===== src/rtl/uart_tx_cfg.sv =====
// rtl/uart_tx_cfg.sv - buffered UART transmitter with run-time prescaler, parity and stop-bit options
module uart_tx_cfg #(
   parameter int DATA_WIDTH     = 8,
   parameter int FIFO_DEPTH     = 4,
   parameter int PRESCALE_WIDTH = 16
) (
   input  logic                            CLK,
   input  logic                            RST,
   input  logic [DATA_WIDTH-1:0]           P_DATA,
   input  logic                            Data_Valid,
   output logic                            Data_Ready,
   input  logic                            PAR_EN,
   input  logic                            PAR_TYP,
   input  logic                            STOP2,
   input  logic [PRESCALE_WIDTH-1:0]       PRESCALE,
   output logic                            TX_OUT,
   output logic                            busy,
   output logic [$clog2(FIFO_DEPTH):0]     fifo_count
);
   localparam int AW = $clog2(FIFO_DEPTH);
   localparam int CW = AW + 1;

   typedef enum logic [2:0] {IDLE, START, DATA, PARITY, STOP} state_t;

   logic [DATA_WIDTH-1:0]     mem [FIFO_DEPTH];
   logic [AW-1:0]             wr_ptr, rd_ptr;
   logic                      push, pop, shift_en;

   state_t                    state, state_n;
   logic                      loaded, loaded_n;
   logic [PRESCALE_WIDTH-1:0] pcnt, pcnt_n, prescale_q, prescale_eff;
   logic [3:0]                bcnt, bcnt_n;
   logic [DATA_WIDTH-1:0]     shift_reg, word_q;
   logic                      par_en_q, par_typ_q, stop2_q;
   logic                      tx_n, busy_n, bit_end, parity_bit;

   assign Data_Ready   = (fifo_count != CW'(FIFO_DEPTH));
   assign push         = Data_Valid & Data_Ready;
   assign prescale_eff = (PRESCALE == '0) ? PRESCALE_WIDTH'(1) : PRESCALE;
   assign bit_end      = (pcnt == prescale_q - PRESCALE_WIDTH'(1));
   assign parity_bit   = (^word_q) ^ par_typ_q;

   always_ff @(posedge CLK) begin
      if (push) mem[wr_ptr] <= P_DATA;
   end

   always_ff @(posedge CLK) begin
      if (RST) begin
         wr_ptr     <= '0;
         rd_ptr     <= '0;
         fifo_count <= '0;
      end else begin
         if (push) wr_ptr <= wr_ptr + AW'(1);
         if (pop)  rd_ptr <= rd_ptr + AW'(1);
         fifo_count <= fifo_count + CW'(push) - CW'(pop);
      end
   end

   always_ff @(posedge CLK) begin
      if (RST) begin
         state      <= IDLE;
         loaded     <= 1'b0;
         pcnt       <= '0;
         bcnt       <= '0;
         TX_OUT     <= 1'b1;
         busy       <= 1'b0;
         shift_reg  <= '0;
         word_q     <= '0;
         par_en_q   <= 1'b0;
         par_typ_q  <= 1'b0;
         stop2_q    <= 1'b0;
         prescale_q <= PRESCALE_WIDTH'(1);
      end else begin
         state  <= state_n;
         loaded <= loaded_n;
         pcnt   <= pcnt_n;
         bcnt   <= bcnt_n;
         TX_OUT <= tx_n;
         busy   <= busy_n;
         if (pop) begin
            shift_reg  <= mem[rd_ptr];
            word_q     <= mem[rd_ptr];
            par_en_q   <= PAR_EN;
            par_typ_q  <= PAR_TYP;
            stop2_q    <= STOP2;
            prescale_q <= prescale_eff;
         end else if (shift_en) begin
            shift_reg <= shift_reg >> 1;
         end
      end
   end

   // A pop from IDLE spends one cycle loading before START; a pop at the end of STOP starts at once.
   always_comb begin
      state_n  = state;
      loaded_n = loaded;
      pcnt_n   = bit_end ? '0 : pcnt + PRESCALE_WIDTH'(1);
      bcnt_n   = bcnt;
      tx_n     = TX_OUT;
      busy_n   = busy;
      pop      = 1'b0;
      shift_en = 1'b0;
      case (state)
         IDLE: begin
            tx_n   = 1'b1;
            busy_n = 1'b0;
            pcnt_n = '0;
            bcnt_n = '0;
            if (loaded) begin
               state_n  = START;
               loaded_n = 1'b0;
               tx_n     = 1'b0;
               busy_n   = 1'b1;
            end else if (fifo_count != '0) begin
               pop      = 1'b1;
               loaded_n = 1'b1;
            end
         end
         START: begin
            if (bit_end) begin
               state_n = DATA;
               tx_n    = shift_reg[0];
               bcnt_n  = '0;
            end
         end
         DATA: begin
            if (bit_end) begin
               if (bcnt == 4'(DATA_WIDTH - 1)) begin
                  bcnt_n = '0;
                  if (par_en_q) begin
                     state_n = PARITY;
                     tx_n    = parity_bit;
                  end else begin
                     state_n = STOP;
                     tx_n    = 1'b1;
                  end
               end else begin
                  shift_en = 1'b1;
                  tx_n     = shift_reg[1];
                  bcnt_n   = bcnt + 4'd1;
               end
            end
         end
         PARITY: begin
            if (bit_end) begin
               state_n = STOP;
               tx_n    = 1'b1;
               bcnt_n  = '0;
            end
         end
         STOP: begin
            if (bit_end) begin
               if (stop2_q && bcnt == 4'd0) begin
                  bcnt_n = 4'd1;
               end else if (fifo_count != '0) begin
                  pop     = 1'b1;
                  state_n = START;
                  tx_n    = 1'b0;
               end else begin
                  state_n = IDLE;
                  tx_n    = 1'b1;
                  busy_n  = 1'b0;
               end
            end
         end
         default: state_n = IDLE;
      endcase
   end
endmodule


===== config.mk =====
export PLATFORM = ihp-sg13g2
export DESIGN_NAME = uart_tx_cfg
export DESIGN_NICKNAME = d
export VERILOG_FILES = /design/src/rtl/uart_tx_cfg.sv
export SDC_FILE = /design/constraint.sdc
export NUM_CORES = 1
export LEC_CHECK = 0
export BUFFER_PORTS_ARGS = -buffer_cell sg13g2_buf_2
export CORE_MARGIN = 20
export CORE_UTILIZATION = 65
export CTS_BUF_LIST = sg13g2_buf_8
export CTS_CLUSTER_SIZE = 7
export DETAILED_ROUTE_END_ITERATION = 16
export PLACE_DENSITY_LB_ADDON = 0.15
export SLEW_MARGIN = 30
export SYNTH_ARGS = -nofsm -noshare
export SYNTH_HDL_FRONTEND = slang
export SYNTH_SLANG_ARGS = --single-unit

===== constraint.sdc =====
create_clock -name CLK -period 5.5 [get_ports CLK]
set_input_delay 0 -clock CLK [delete_from_list [all_inputs] [get_ports CLK]]
set_output_delay 0 -clock CLK [all_outputs]
set_load 0.01 [all_outputs]

===== ihp-sg13g2_excerpts/config.mk =====
# Excerpt of ihp-sg13g2/config.mk
# The design's config.mk overrides what is set with ?=.
export DONT_USE_CELLS += \
sg13g2_lgcp_1 \
sg13g2_sighold \
sg13g2_slgcp_1 \
sg13g2_dfrbp_2
export MIN_ROUTING_LAYER    ?= Metal2
export MAX_ROUTING_LAYER    ?= Metal5

===== ihp-sg13g2_excerpts/tech.lef =====
# Excerpt of ihp-sg13g2/lef/sg13g2_tech.lef
LAYER Metal2
  TYPE ROUTING ;
  DIRECTION VERTICAL ;
  PITCH 0.48 ;
  WIDTH 0.20 ;
END Metal2
LAYER Metal3
  TYPE ROUTING ;
  DIRECTION HORIZONTAL ;
  PITCH 0.42 ;
  WIDTH 0.20 ;
END Metal3
LAYER Metal4
  TYPE ROUTING ;
  DIRECTION VERTICAL ;
  PITCH 0.48 ;
  WIDTH 0.20 ;
END Metal4
LAYER Metal5
  TYPE ROUTING ;
  DIRECTION HORIZONTAL ;
  PITCH 0.42 ;
  WIDTH 0.20 ;
END Metal5
# Excerpt of ihp-sg13g2/lef/sg13g2_stdcell.lef
SITE CoreSite
  CLASS CORE ;
  SIZE 0.48 BY 3.78 ;
END CoreSite

===== ihp-sg13g2_excerpts/setRC.tcl =====
# Excerpt of ihp-sg13g2/setRC.tcl
# Resistance in kohm and capacitance in pF, per um of wire. Final timing uses extracted values instead.
set_layer_rc -layer Metal2 -resistance 2.53519E-03 -capacitance 1.69121E-04
set_layer_rc -layer Metal3 -resistance 1.54329E-03 -capacitance 1.82832E-04
set_layer_rc -layer Metal4 -resistance 6.31424E-04 -capacitance 1.66454E-04
set_layer_rc -layer Metal5 -resistance 6.84051E-04 -capacitance 8.57431E-05
set_wire_rc -signal -resistance 2.07259E-03 -capacitance 1.73072E-04
set_wire_rc -clock -resistance 2.48603E-03 -capacitance 1.44812E-04

===== ihp-sg13g2_excerpts/cells.lib =====
/* An excerpt, not the whole library; the values are those that the flow read. Cells: for some kinds
   of gate, the type with the most instances after synthesis of the first run. It also covers part
   of the worst setup path after synthesis of the first run. Some of that path's arcs have their
   delay table, with only the index points near the path's slews and loads. Everything else is left
   out. */
/* ihp-sg13g2/lib/sg13g2_stdcell_typ_1p20V_25C.lib */
library (sg13g2_stdcell_typ_1p20V_25C) {
  delay_model : table_lookup;
  capacitive_load_unit (1,pf);
  leakage_power_unit : "1pW";
  time_unit : "1ns";
  voltage_unit : "1V";
  input_threshold_pct_fall : 50;
  input_threshold_pct_rise : 50;
  nom_temperature : 25;
  nom_voltage : 1.2;
  output_threshold_pct_fall : 50;
  output_threshold_pct_rise : 50;
  slew_lower_threshold_pct_fall : 20;
  slew_lower_threshold_pct_rise : 20;
  slew_upper_threshold_pct_fall : 80;
  slew_upper_threshold_pct_rise : 80;
  operating_conditions (sg13g2_stdcell_typ_1p20V_25C) {
    process : 1;
    temperature : 25;
    voltage : 1.2;
  }
  lu_table_template (TIMING_DELAY_7x7ds1) {
    variable_1 : input_net_transition;
    variable_2 : total_output_net_capacitance;
  }
  cell (sg13g2_buf_16) {
    area : 45.36;
    pin (X) {
      direction : "output";
      function : "A";
      timing () {
        related_pin : "A";
        timing_sense : positive_unate;
        timing_type : combinational;
        cell_fall (TIMING_DELAY_7x7ds1) {
          index_1 ("0.0186, 0.0966");
          index_2 ("0.001, 0.3744");
          values ( \
            "0.0631229, 0.12956", \
            "0.100157, 0.167888" \
          );
        }
      }
    }
    pin (A) {
      direction : "input";
      capacitance : 0.0170499;
    }
  }
  cell (sg13g2_dfrbpq_1) {
    area : 48.9888;
    cell_leakage_power : 510.516;
    pin (Q) {
      direction : "output";
      function : "IQ";
      timing () {
        related_pin : "CLK";
        timing_sense : non_unate;
        timing_type : rising_edge;
        cell_fall (TIMING_DELAY_7x7ds1) {
          index_1 ("0.0186, 0.0966");
          index_2 ("0.001, 0.0234");
          values ( \
            "0.154285, 0.209118", \
            "0.191894, 0.246853" \
          );
        }
      }
    }
    pin (CLK) {
      direction : "input";
      capacitance : 0.00276968;
    }
    pin (D) {
      direction : "input";
      capacitance : 0.00141962;
    }
    pin (RESET_B) {
      direction : "input";
      capacitance : 0.00508666;
    }
    ff (IQ,IQN) {
      clear : "RESET_B'";
      clocked_on : "CLK";
      next_state : "D";
    }
  }
  cell (sg13g2_mux2_1) {
    area : 18.144;
    cell_leakage_power : 246.339;
    pin (X) {
      direction : "output";
      function : "(!S*A0)+(S*A1)";
    }
    pin (A0) {
      direction : "input";
      capacitance : 0.00278055;
    }
    pin (A1) {
      direction : "input";
      capacitance : 0.00288461;
    }
    pin (S) {
      direction : "input";
      capacitance : 0.00505031;
    }
  }
  cell (sg13g2_nor2_1) {
    area : 7.2576;
    cell_leakage_power : 82.9235;
    pin (Y) {
      direction : "output";
      function : "!(A+B)";
    }
    pin (A) {
      direction : "input";
      capacitance : 0.00304068;
    }
    pin (B) {
      direction : "input";
      capacitance : 0.00291906;
    }
  }
  cell (sg13g2_nor4_2) {
    area : 21.7728;
    pin (Y) {
      direction : "output";
      function : "!(A+B+C+D)";
      timing () {
        related_pin : "C";
        timing_sense : negative_unate;
        timing_type : combinational;
        cell_rise (TIMING_DELAY_7x7ds1) {
          index_1 ("0.0186, 0.0966");
          index_2 ("0.001, 0.0468, 0.078");
          values ( \
            "0.0914896, 0.366506, 0.550948", \
            "0.115165, 0.392629, 0.577629" \
          );
        }
      }
    }
    pin (A) {
      direction : "input";
      capacitance : 0.00575888;
    }
    pin (B) {
      direction : "input";
      capacitance : 0.00571716;
    }
    pin (C) {
      direction : "input";
      capacitance : 0.00567206;
    }
    pin (D) {
      direction : "input";
      capacitance : 0.00553397;
    }
  }
  cell (sg13g2_or3_1) {
    area : 12.7008;
    pin (X) {
      direction : "output";
      function : "(A+B+C)";
      timing () {
        related_pin : "C";
        timing_sense : positive_unate;
        timing_type : combinational;
        cell_fall (TIMING_DELAY_7x7ds1) {
          index_1 ("0.0186, 0.0966");
          index_2 ("0.001, 0.0234");
          values ( \
            "0.11264, 0.18736", \
            "0.141305, 0.216676" \
          );
        }
      }
    }
    pin (A) {
      direction : "input";
      capacitance : 0.00259423;
    }
    pin (B) {
      direction : "input";
      capacitance : 0.00252763;
    }
    pin (C) {
      direction : "input";
      capacitance : 0.00240308;
    }
  }
}

# ---- Use of the excerpt's cells after synthesis of the first run
# cell_type count total_area_um2
set synth_cells_by_type {}
lappend synth_cells_by_type {dfrbpq_1 102 4996.9}
lappend synth_cells_by_type {mux2_1 57 1034.2}
lappend synth_cells_by_type {nor2_1 53 384.7}
lappend synth_cells_by_type {nor4_2 8 174.2}
lappend synth_cells_by_type {or3_1 4 50.8}
lappend synth_cells_by_type {buf_16 2 90.7}
lappend synth_cells_by_type {{other types (32)} 352 3831.8}
lappend synth_cells_by_type {{all cells} 578 10563.2}

# ---- Slew, load and delay along the worst setup path after synthesis of the first run
# OpenSTA, ideal clock, no wires.
dict set report synth_path_start {
  kind {flip-flop to flip-flop}
  launch_clk_at_ns 0.0000
}
# cell_type pins edges input_transition_ns load_cap_pF arc_delay_ns out_arrival_ns
set synth_arcs {}
lappend synth_arcs {dfrbpq_1 CLK->Q rise->fall 0.0000 0.0084 0.1635 0.1635}
lappend synth_arcs {buf_8 A->X fall->fall 0.0358 0.0216 0.0785 0.2420}
lappend synth_arcs {nor4_2 C->Y fall->rise 0.0242 0.0139 0.1707 0.4127}
lappend synth_arcs {and4_1 C->X rise->rise 0.1789 0.0087 0.2158 0.6285}
lappend synth_arcs {buf_8 A->X rise->rise 0.0634 0.0152 0.0832 0.7117}
lappend synth_arcs {nand3_1 A->Y rise->fall 0.0233 0.0030 0.0574 0.7691}
lappend synth_arcs {a221oi_1 A2->Y fall->rise 0.0565 0.0057 0.1752 0.9443}
lappend synth_arcs {and4_2 D->X rise->rise 0.1405 0.0123 0.2335 1.1778}
lappend synth_arcs {a22oi_1 B2->Y rise->fall 0.0606 0.0084 0.0823 1.2600}
lappend synth_arcs {buf_8 A->X fall->fall 0.0906 0.0691 0.1217 1.3818}
lappend synth_arcs {buf_16 A->X fall->fall 0.0430 0.0372 0.0812 1.4629}
lappend synth_arcs {or3_1 C->X fall->fall 0.0237 0.0030 0.1212 1.5841}
lappend synth_arcs {a21oi_1 A2->Y fall->rise 0.0343 0.0028 0.0714 1.6555}
dict set report synth_capture {
  arrival_ns 1.6555
  t_required_ns 5.3702
  setup_slack_ns 3.7146
}

==> results of run 1 <==
-- power by group through the flow --
stage	clock network (W)	registers, W	logic, W
final	0.000415	0.00140	0.000803
after global routing	0.000450	0.00141	0.000882
after CTS	0.000426	0.00140	0.000801
after detailed placement	0	0.00141	0.000790
after global placement	0	0.00140	0.000770
after floorplan	0	0.00135	0.000796
-- metal layers --
layer   wire length [µm]  part of all wire [%]  up-vias
Metal5                17                  0.10        -
Metal4               558                   3.3        4
Metal3              6569                    39      115
Metal2              9770                    58     1930
Metal1                 -                     -     2280
-- critical path: stages, from the launching register on --
cell	delay [ps]
dfrbpq_1	210
nor4_1	270
and4_1	270
nand3_1	90
a221oi_1	210
nand4_1	330
nor2_2	240
or3_1	180
buf_1	170
buf_1	200
nor2_1	80
-- through the flow --
stage	worst slack (ps)	instances
floorplan	3715	679
global placement	3233	694
detailed placement	3180	694
CTS	3139	729
global route	2921	729
finish	3127	729
-- area by class of cell --
| cell class | instances | share of cell area (%) |
|---|---|---|
| sequential | 102 | 42.44 |
| multi-input combinational | 409 | 41.05 |
| tie | 102 | 6.288 |
| timing repair buffer | 70 | 5.471 |
| clock buffer | 17 | 3.406 |
| inverter | 19 | 0.8784 |
| clock inverter | 10 | 0.4623 |
-- layout by cell type (no fill, tap or decap), types with 3 or more instances in the layout --
master / synthesis / final
a21o_1: 6 / 6
a21oi_1: 23 / 23
a221oi_1: 5 / 5
a22oi_1: 6 / 6
and2_1: 21 / 21
and3_1: 8 / 8
and4_1: 5 / 5
buf_1: 24 / 27
buf_2: 2 / 35
buf_8: 7 / 17
dfrbpq_1: 102 / 102
dlygate4sd3_1: 0 / 8
inv_1: 19 / 29
mux2_1: 57 / 57
mux4_1: 8 / 8
nand2_1: 39 / 39
nand2b_1: 18 / 18
nand3_1: 26 / 26
nand3b_1: 4 / 4
nand4_1: 9 / 9
nor2_1: 53 / 53
nor2b_1: 9 / 9
nor3_1: 18 / 18
nor4_1: 13 / 13
nor4_2: 8 / 8
o21ai_1: 18 / 18
or2_1: 5 / 5
or3_1: 4 / 4
or4_1: 3 / 3
tiehi: 1 / 102
xnor2_1: 28 / 28
xor2_1: 11 / 11
-- kinds of logic after synthesis --
group                     count (synthesis)
other                                     1
DFF                                     102
muxes                                    66
xor gates and xnor gates                 39
buffers and inverters                    66
AOI/OAI and AO/OA                        58
and+or+nand+nor                         246
-- cells in the mapped netlist, drive strengths merged, types with 18 or more instances --
cell type / count / area [µm²]
dfrbpq: 102 / 4997
mux2: 58 / 1054
nor2: 54 / 395.5
buf: 46 / 607.8
nand2: 39 / 283.0
xnor2: 28 / 406.4
nand3: 26 / 235.9
a21oi: 23 / 208.7
and2: 21 / 190.5
nor4: 21 / 315.7
inv: 19 / 103.4
nand2b: 18 / 163.3
nor3: 18 / 163.3
o21ai: 18 / 163.3
-- path summary, 6_finish.rpt --
path | endpoint
max | pcnt[4]
min | stop2_q
max reg2reg | pcnt[4]
min reg2reg | word_q[4]
==> flow_metrics.py, run 1 <==
metrics = {
    "outcome": {
        "violations": "fanout limit",
        "status": "complete, but fails checks",
    },
    "cts": {
        "clk_pin_slew_ps": 30,
        "cts_buffer_depth": 2,
        "cts_resized": 0,
        "clockRootBuffer": "buf_8",
        "postCtsSetupBuffers": 0,
        "postCtsHoldBufs": 8,
        "insertion_delay_ps": 230,
        "htreeDepth": 4,
        "cts-buffers-inserted": 17,
        "clkSinkCount": 102,
        "cts_tree": "done",
    },
    "cells_and_area": {
        "seq_area_um2": 4997,
        "final_util_pct": 74.20,
        "n_fill_cell": 697,
        "finalNetCount": 751,
        "syn2layout_area_growth_pct": 11.46,
        "final_cell_area_um2": 11770,
        "diodes": 0,
        "multi_input_area_um2": 4834,
        "reg_top3": "mem: 32 flops, pcnt: 16 flops, prescale_q: 16 flops",
        "regMostFlops": "mem",
        "drive_gt1_share_pct": 8.779,
        "largest_reg_flops": 32,
    },
    "pwr": {
        "total_power_w": 0.002614,
        "intPower_w": 0.001934,
        "pwr-share-seq_pct": 53.4,
        "p_leak_nw": 320.9,
        "power_switching_w": 0.0006792,
        "comb_power_share_pct": 30.7,
        "p_clk_share_pct": 15.9,
        "power.density_nw_per_um2": 222.0,
        "p_sw_share_pct": 25.98,
        "ir_worst_vdd_uv": 4857,
    },
    "global_routing": {
        "grt_first_pass_wirelength_um": 27740,
        "grt_pass1_vias": 4480,
        "grt-ovfl-total": 0,
        "grt_max_degree": 17,
        "grtUsagemetal3_pct": 11.48,
        "grt_use_metal2_pct": 23.70,
        "grt_most_used_layer": "Metal2",
        "antenna_found_initial": 0,
        "track_usage_pct": 8.429,
        "grtUsagemetal4_pct": 0.06489,
    },
    "die": {
        "initial_core_util_pct": 66.58,
        "n_tap_cell": 0,
        "row_count": 33,
        "boundaryPins": 36,
        "die_height_um": 167.5,
        "core_area_um2": 15870,
        "die-width_um": 167.5,
        "die_area_um2": 28050,
    },
    "flow_run": {
        "maxCapViolCount": 0,
    },
    "critical_path": {
        "ff2ff_setup_slack_ps": 3130,
        "path_class": "reg -> reg",
        "critPathRequiredTime_ps": 5610,
        "rr_startpoint": "prescale_q[5]",
        "startpoint_type": "flop",
        "crit_fanout": 8,
        "r2r_cells": 10,
        "crit_path_start": "prescale_q[5]",
        "crit_arrival_ps": 2480,
        "end_kind": "flop",
    },
    "logic_synthesis": {
        "synth_cells": 578,
        "synth_xor_area_share_pct": 5.359,
        "ys_warn_count": 1,
        "ys_types": 38,
        "synthFlopType": "dfrbpq_1",
        "synth_compound_area_share_pct": 5.546,
        "synth.ff_latch_count": 102,
        "synth_comb_area_leader": "simple AND/OR/NAND/NOR gates",
        "syn-cell-area_um2": 10560,
        "synthSimpleGateAreaFrac_pct": 21.99,
        "avgSynthCellArea_um2": 18.28,
        "synth_seq_area_share_pct": 47.30,
        "synth.mux.area_fraction_pct": 12.87,
    },
    "route": {
        "route.detailed.drc": 0,
        "wirelength_um": 16920,
        "first_iter_violations": 234,
        "drt_first_pass_iters": 5,
        "vias_per_cell": 5.938,
        "drtAntennaViolNets": 0,
        "via_count": 4329,
        "wl_per_cell_um": 23.20,
    },
    "placement": {
        "gp_congestion": 0.4758,
        "port-buffer-count": 35,
        "dpl-instance-area_um2": 11190,
        "dp_hpwl_um": 13130,
    },
    "timing": {
        "drv_slew": 0,
        "min_period_ps": 2373,
        "max_freq_mhz": 421.4,
        "holdWs_ps": 34.50,
        "rsz0062_at_grt": "no",
        "finalHoldViolations": 0,
        "fin_crit_sh_pct": 43.14,
        "clock_skew_ps": 7.897,
        "setup_viol": 0,
        "final.setup.tns_ps": 0,
        "drv_fanout": 1,
        "worstMarginPinSlew_ps": 809.6,
        "max_slew_margin_pct": 67.71,
    },
    "hold_path": {
        "hp-class": "in -> reg",
        "hold_depth": 3,
        "hp-start": "STOP2",
    },
}
Note: power is estimated with default switching activity, not from simulation.
==> run 2: changes to the inputs <==
--- a/config.mk
+++ b/config.mk
@@ -7,7 +7,7 @@
 export LEC_CHECK = 0
 export BUFFER_PORTS_ARGS = -buffer_cell sg13g2_buf_2
 export CORE_MARGIN = 20
-export CORE_UTILIZATION = 65
+export CORE_UTILIZATION = 62
 export CTS_BUF_LIST = sg13g2_buf_8
 export CTS_CLUSTER_SIZE = 7
 export DETAILED_ROUTE_END_ITERATION = 16
==> constraint.sdc (replaced) <==
create_clock -name CLK -period 2.44 [get_ports CLK]
set_input_delay 0 -clock CLK [delete_from_list [all_inputs] [get_ports CLK]]
set_output_delay 0 -clock CLK [all_outputs]
set_load 0.01 [all_outputs]
==> run 2 against run 1 <==
Compared with the run above:
- the run still ends with fanout limit unresolved
- critical endpoint is now rd_ptr[1]
- sequential share of layout area shrank 0.29 points
- largest power group unchanged
- global-route usage fell by 0.45 points
- total power up 130%
==> flow_metrics.py, run 2 (same netlist as run 1, synthesis figures left out) <==
metrics = {
    "cells_and_area": {
        "syn2layout_area_growth_pct": 12.23,
        "n_fill_cell": 720,
        "largest_reg_flops": 32,
        "mostFrequentLayoutCells": "dfrbpq_1, tiehi, mux2_1, nor2_1, nand2_1",
        "finalNetCount": 759,
        "drive_gt1_share_pct": 9.227,
        "regMostFlops": "mem",
        "final_cell_area_um2": 11860,
        "reg_top3": "mem: 32 flops, pcnt: 16 flops, prescale_q: 16 flops",
        "instances_no_fill": 737,
        "diodes": 0,
    },
    "pwr": {
        "power.density_nw_per_um2": 502.1,
        "p_leak_nw": 337.9,
        "p_clk_share_pct": 15.5,
        "p_sw_share_pct": 25.79,
        "intPower_w": 0.004417,
        "ir_worst_vdd_uv": 5974,
        "pwr-share-seq_pct": 52.8,
        "power_switching_w": 0.001535,
        "comb_power_share_pct": 31.7,
    },
    "route": {
        "dr_wl_metal3_um": 6371,
        "wirelength_um": 16560,
        "wl_metal4_um": 559,
        "vias_per_cell": 5.840,
        "wl_metal2_um": 9631,
        "first_iter_violations": 221,
        "drtAntennaViolNets": 0,
        "drt_first_pass_iters": 4,
        "wl_per_cell_um": 22.47,
        "via_count": 4304,
        "route.detailed.drc": 0,
    },
    "flow_run": {
        "maxCapViolCount": 0,
    },
    "placement": {
        "gp_congestion": 0.4718,
        "dpl-instance-area_um2": 11250,
        "port-buffer-count": 35,
        "dp_hpwl_um": 12810,
        "placed_cells": 700,
    },
    "critical_path": {
        "crit_arrival_ps": 2380,
        "critPathRequiredTime_ps": 2540,
        "path_class": "reg -> reg",
        "end_kind": "flop",
        "startpoint_type": "flop",
        "crit_fanout": 8,
    },
    "global_routing": {
        "grt_first_pass_wirelength_um": 26860,
        "grt_pass1_vias": 4399,
        "track_usage_pct": 7.982,
        "grt-ovfl-total": 0,
        "grt_max_degree": 17,
        "antenna_found_initial": 0,
    },
    "die": {
        "boundaryPins": 36,
        "die_height_um": 170.5,
        "die_area_um2": 29080,
        "core_area_um2": 16230,
        "row_count": 33,
        "initial_core_util_pct": 65.10,
        "n_tap_cell": 0,
        "die-width_um": 170.5,
    },
    "timing": {
        "setup_viol": 0,
        "final.setup.tns_ps": 0,
        "clock_skew_ps": 7.182,
        "max_slew_margin_pct": 75.66,
        "drv_fanout": 1,
        "max_freq_mhz": 437.7,
        "drv_slew": 0,
        "fin_crit_sh_pct": 93.63,
        "finalHoldViolations": 0,
        "rsz0062_at_grt": "no",
        "worstMarginPinSlew_ps": 610.4,
        "min_period_ps": 2285,
    },
    "outcome": {
        "violations": "fanout limit",
        "status": "complete, but fails checks",
    },
    "cts": {
        "htreeDepth": 4,
        "clkSinkCount": 102,
        "cts_buffer_depth": 2,
        "insertion_delay_ps": 230,
        "cts-buffers-inserted": 17,
        "cts_resized": 0,
        "cts_tree": "done",
        "clockRootBuffer": "buf_8",
        "clk_pin_slew_ps": 30,
    },
    "hold_path": {
        "hp-class": "in -> reg",
    },
}
==> run 2: cell count changes in the layout (fill, tap and decap cells not counted), sizes merged <==
cell,previous run,this run
buf,79,87
==> run 2: area by class of cell <==
cell class / count / area [µm²] / share of cell area [%]
flip-flops and latches: 102 / 4997 / 42.15
multi-input cells: 409 / 4834 / 40.77
tie cells: 102 / 740.3 / 6.244
repair buffers: 78 / 725.8 / 6.122
clock buffers: 17 / 401.0 / 3.382
inverters: 19 / 103.4 / 0.8724
clock inverters: 10 / 54.43 / 0.4591
==> run 2: worst max-delay path, stage by stage (launching register included) <==
cell      delay [ps]
dfrbpq_1         220
nor4_1           330
and4_1           300
nand3_1          100
a221oi_1         200
and4_2           250
a22oi_1          210
buf_4            160
buf_1            140
or3_1            160
a21oi_1           80
==> run 2: final timing paths <==
kind | cells after the start | slack (ps) | endpoint | from
setup / recovery | 10 | 160 | rd_ptr[1] | prescale_q[5]
hold / removal | 3 | 40 | par_typ_q | PAR_TYP
setup reg to reg | 10 | 160 | rd_ptr[1] | prescale_q[5]
hold reg to reg | 2 | 310 | bcnt[3] | bcnt[3]
==> run 2: power by group through the flow <==
| stage | Combinational (W) | Clock [W] | Sequential [W] |
|---|---|---|---|
| 3_5_place_dp | 0.00183 | 0 | 0.00317 |
| 6_report | 0.00189 | 0.000925 | 0.00314 |
| 2_1_floorplan | 0.00179 | 0 | 0.00305 |
| 5_1_grt | 0.00206 | 0.00101 | 0.00318 |
| 3_3_place_gp | 0.00178 | 0 | 0.00314 |
| 4_1_cts | 0.00186 | 0.000944 | 0.00314 |
==> run 2: per-layer routing <==
metal / GRT usage, % / part of all wire, %
Metal5: 0 / 0
Metal2: 22.10 / 58
Metal4: 0.07899 / 3.4
Metal3: 11.09 / 38
==> run 2: repair_timing <==
action / in CTS / in global routing
setup buffers: 0 / 2
hold endpoints to repair: 32 / 0
hold buffers: 8 / 0
endpoints found under the setup margin: 0 / 2
==> run 2: through the flow <==
stage	power (W)	hold WS [ps]	setup slack [ps]	utilization, %
2_1_floorplan	0.004840	129.2	654.6	-
3_3_place_gp	0.004926	214.2	355.8	69.32
3_5_place_dp	0.005002	216.9	254.9	69.32
4_1_cts	0.005951	26.94	166.5	72.93
5_1_grt	0.006252	25.77	12.58	73.06
6_report	0.005953	38.83	155.4	73.06
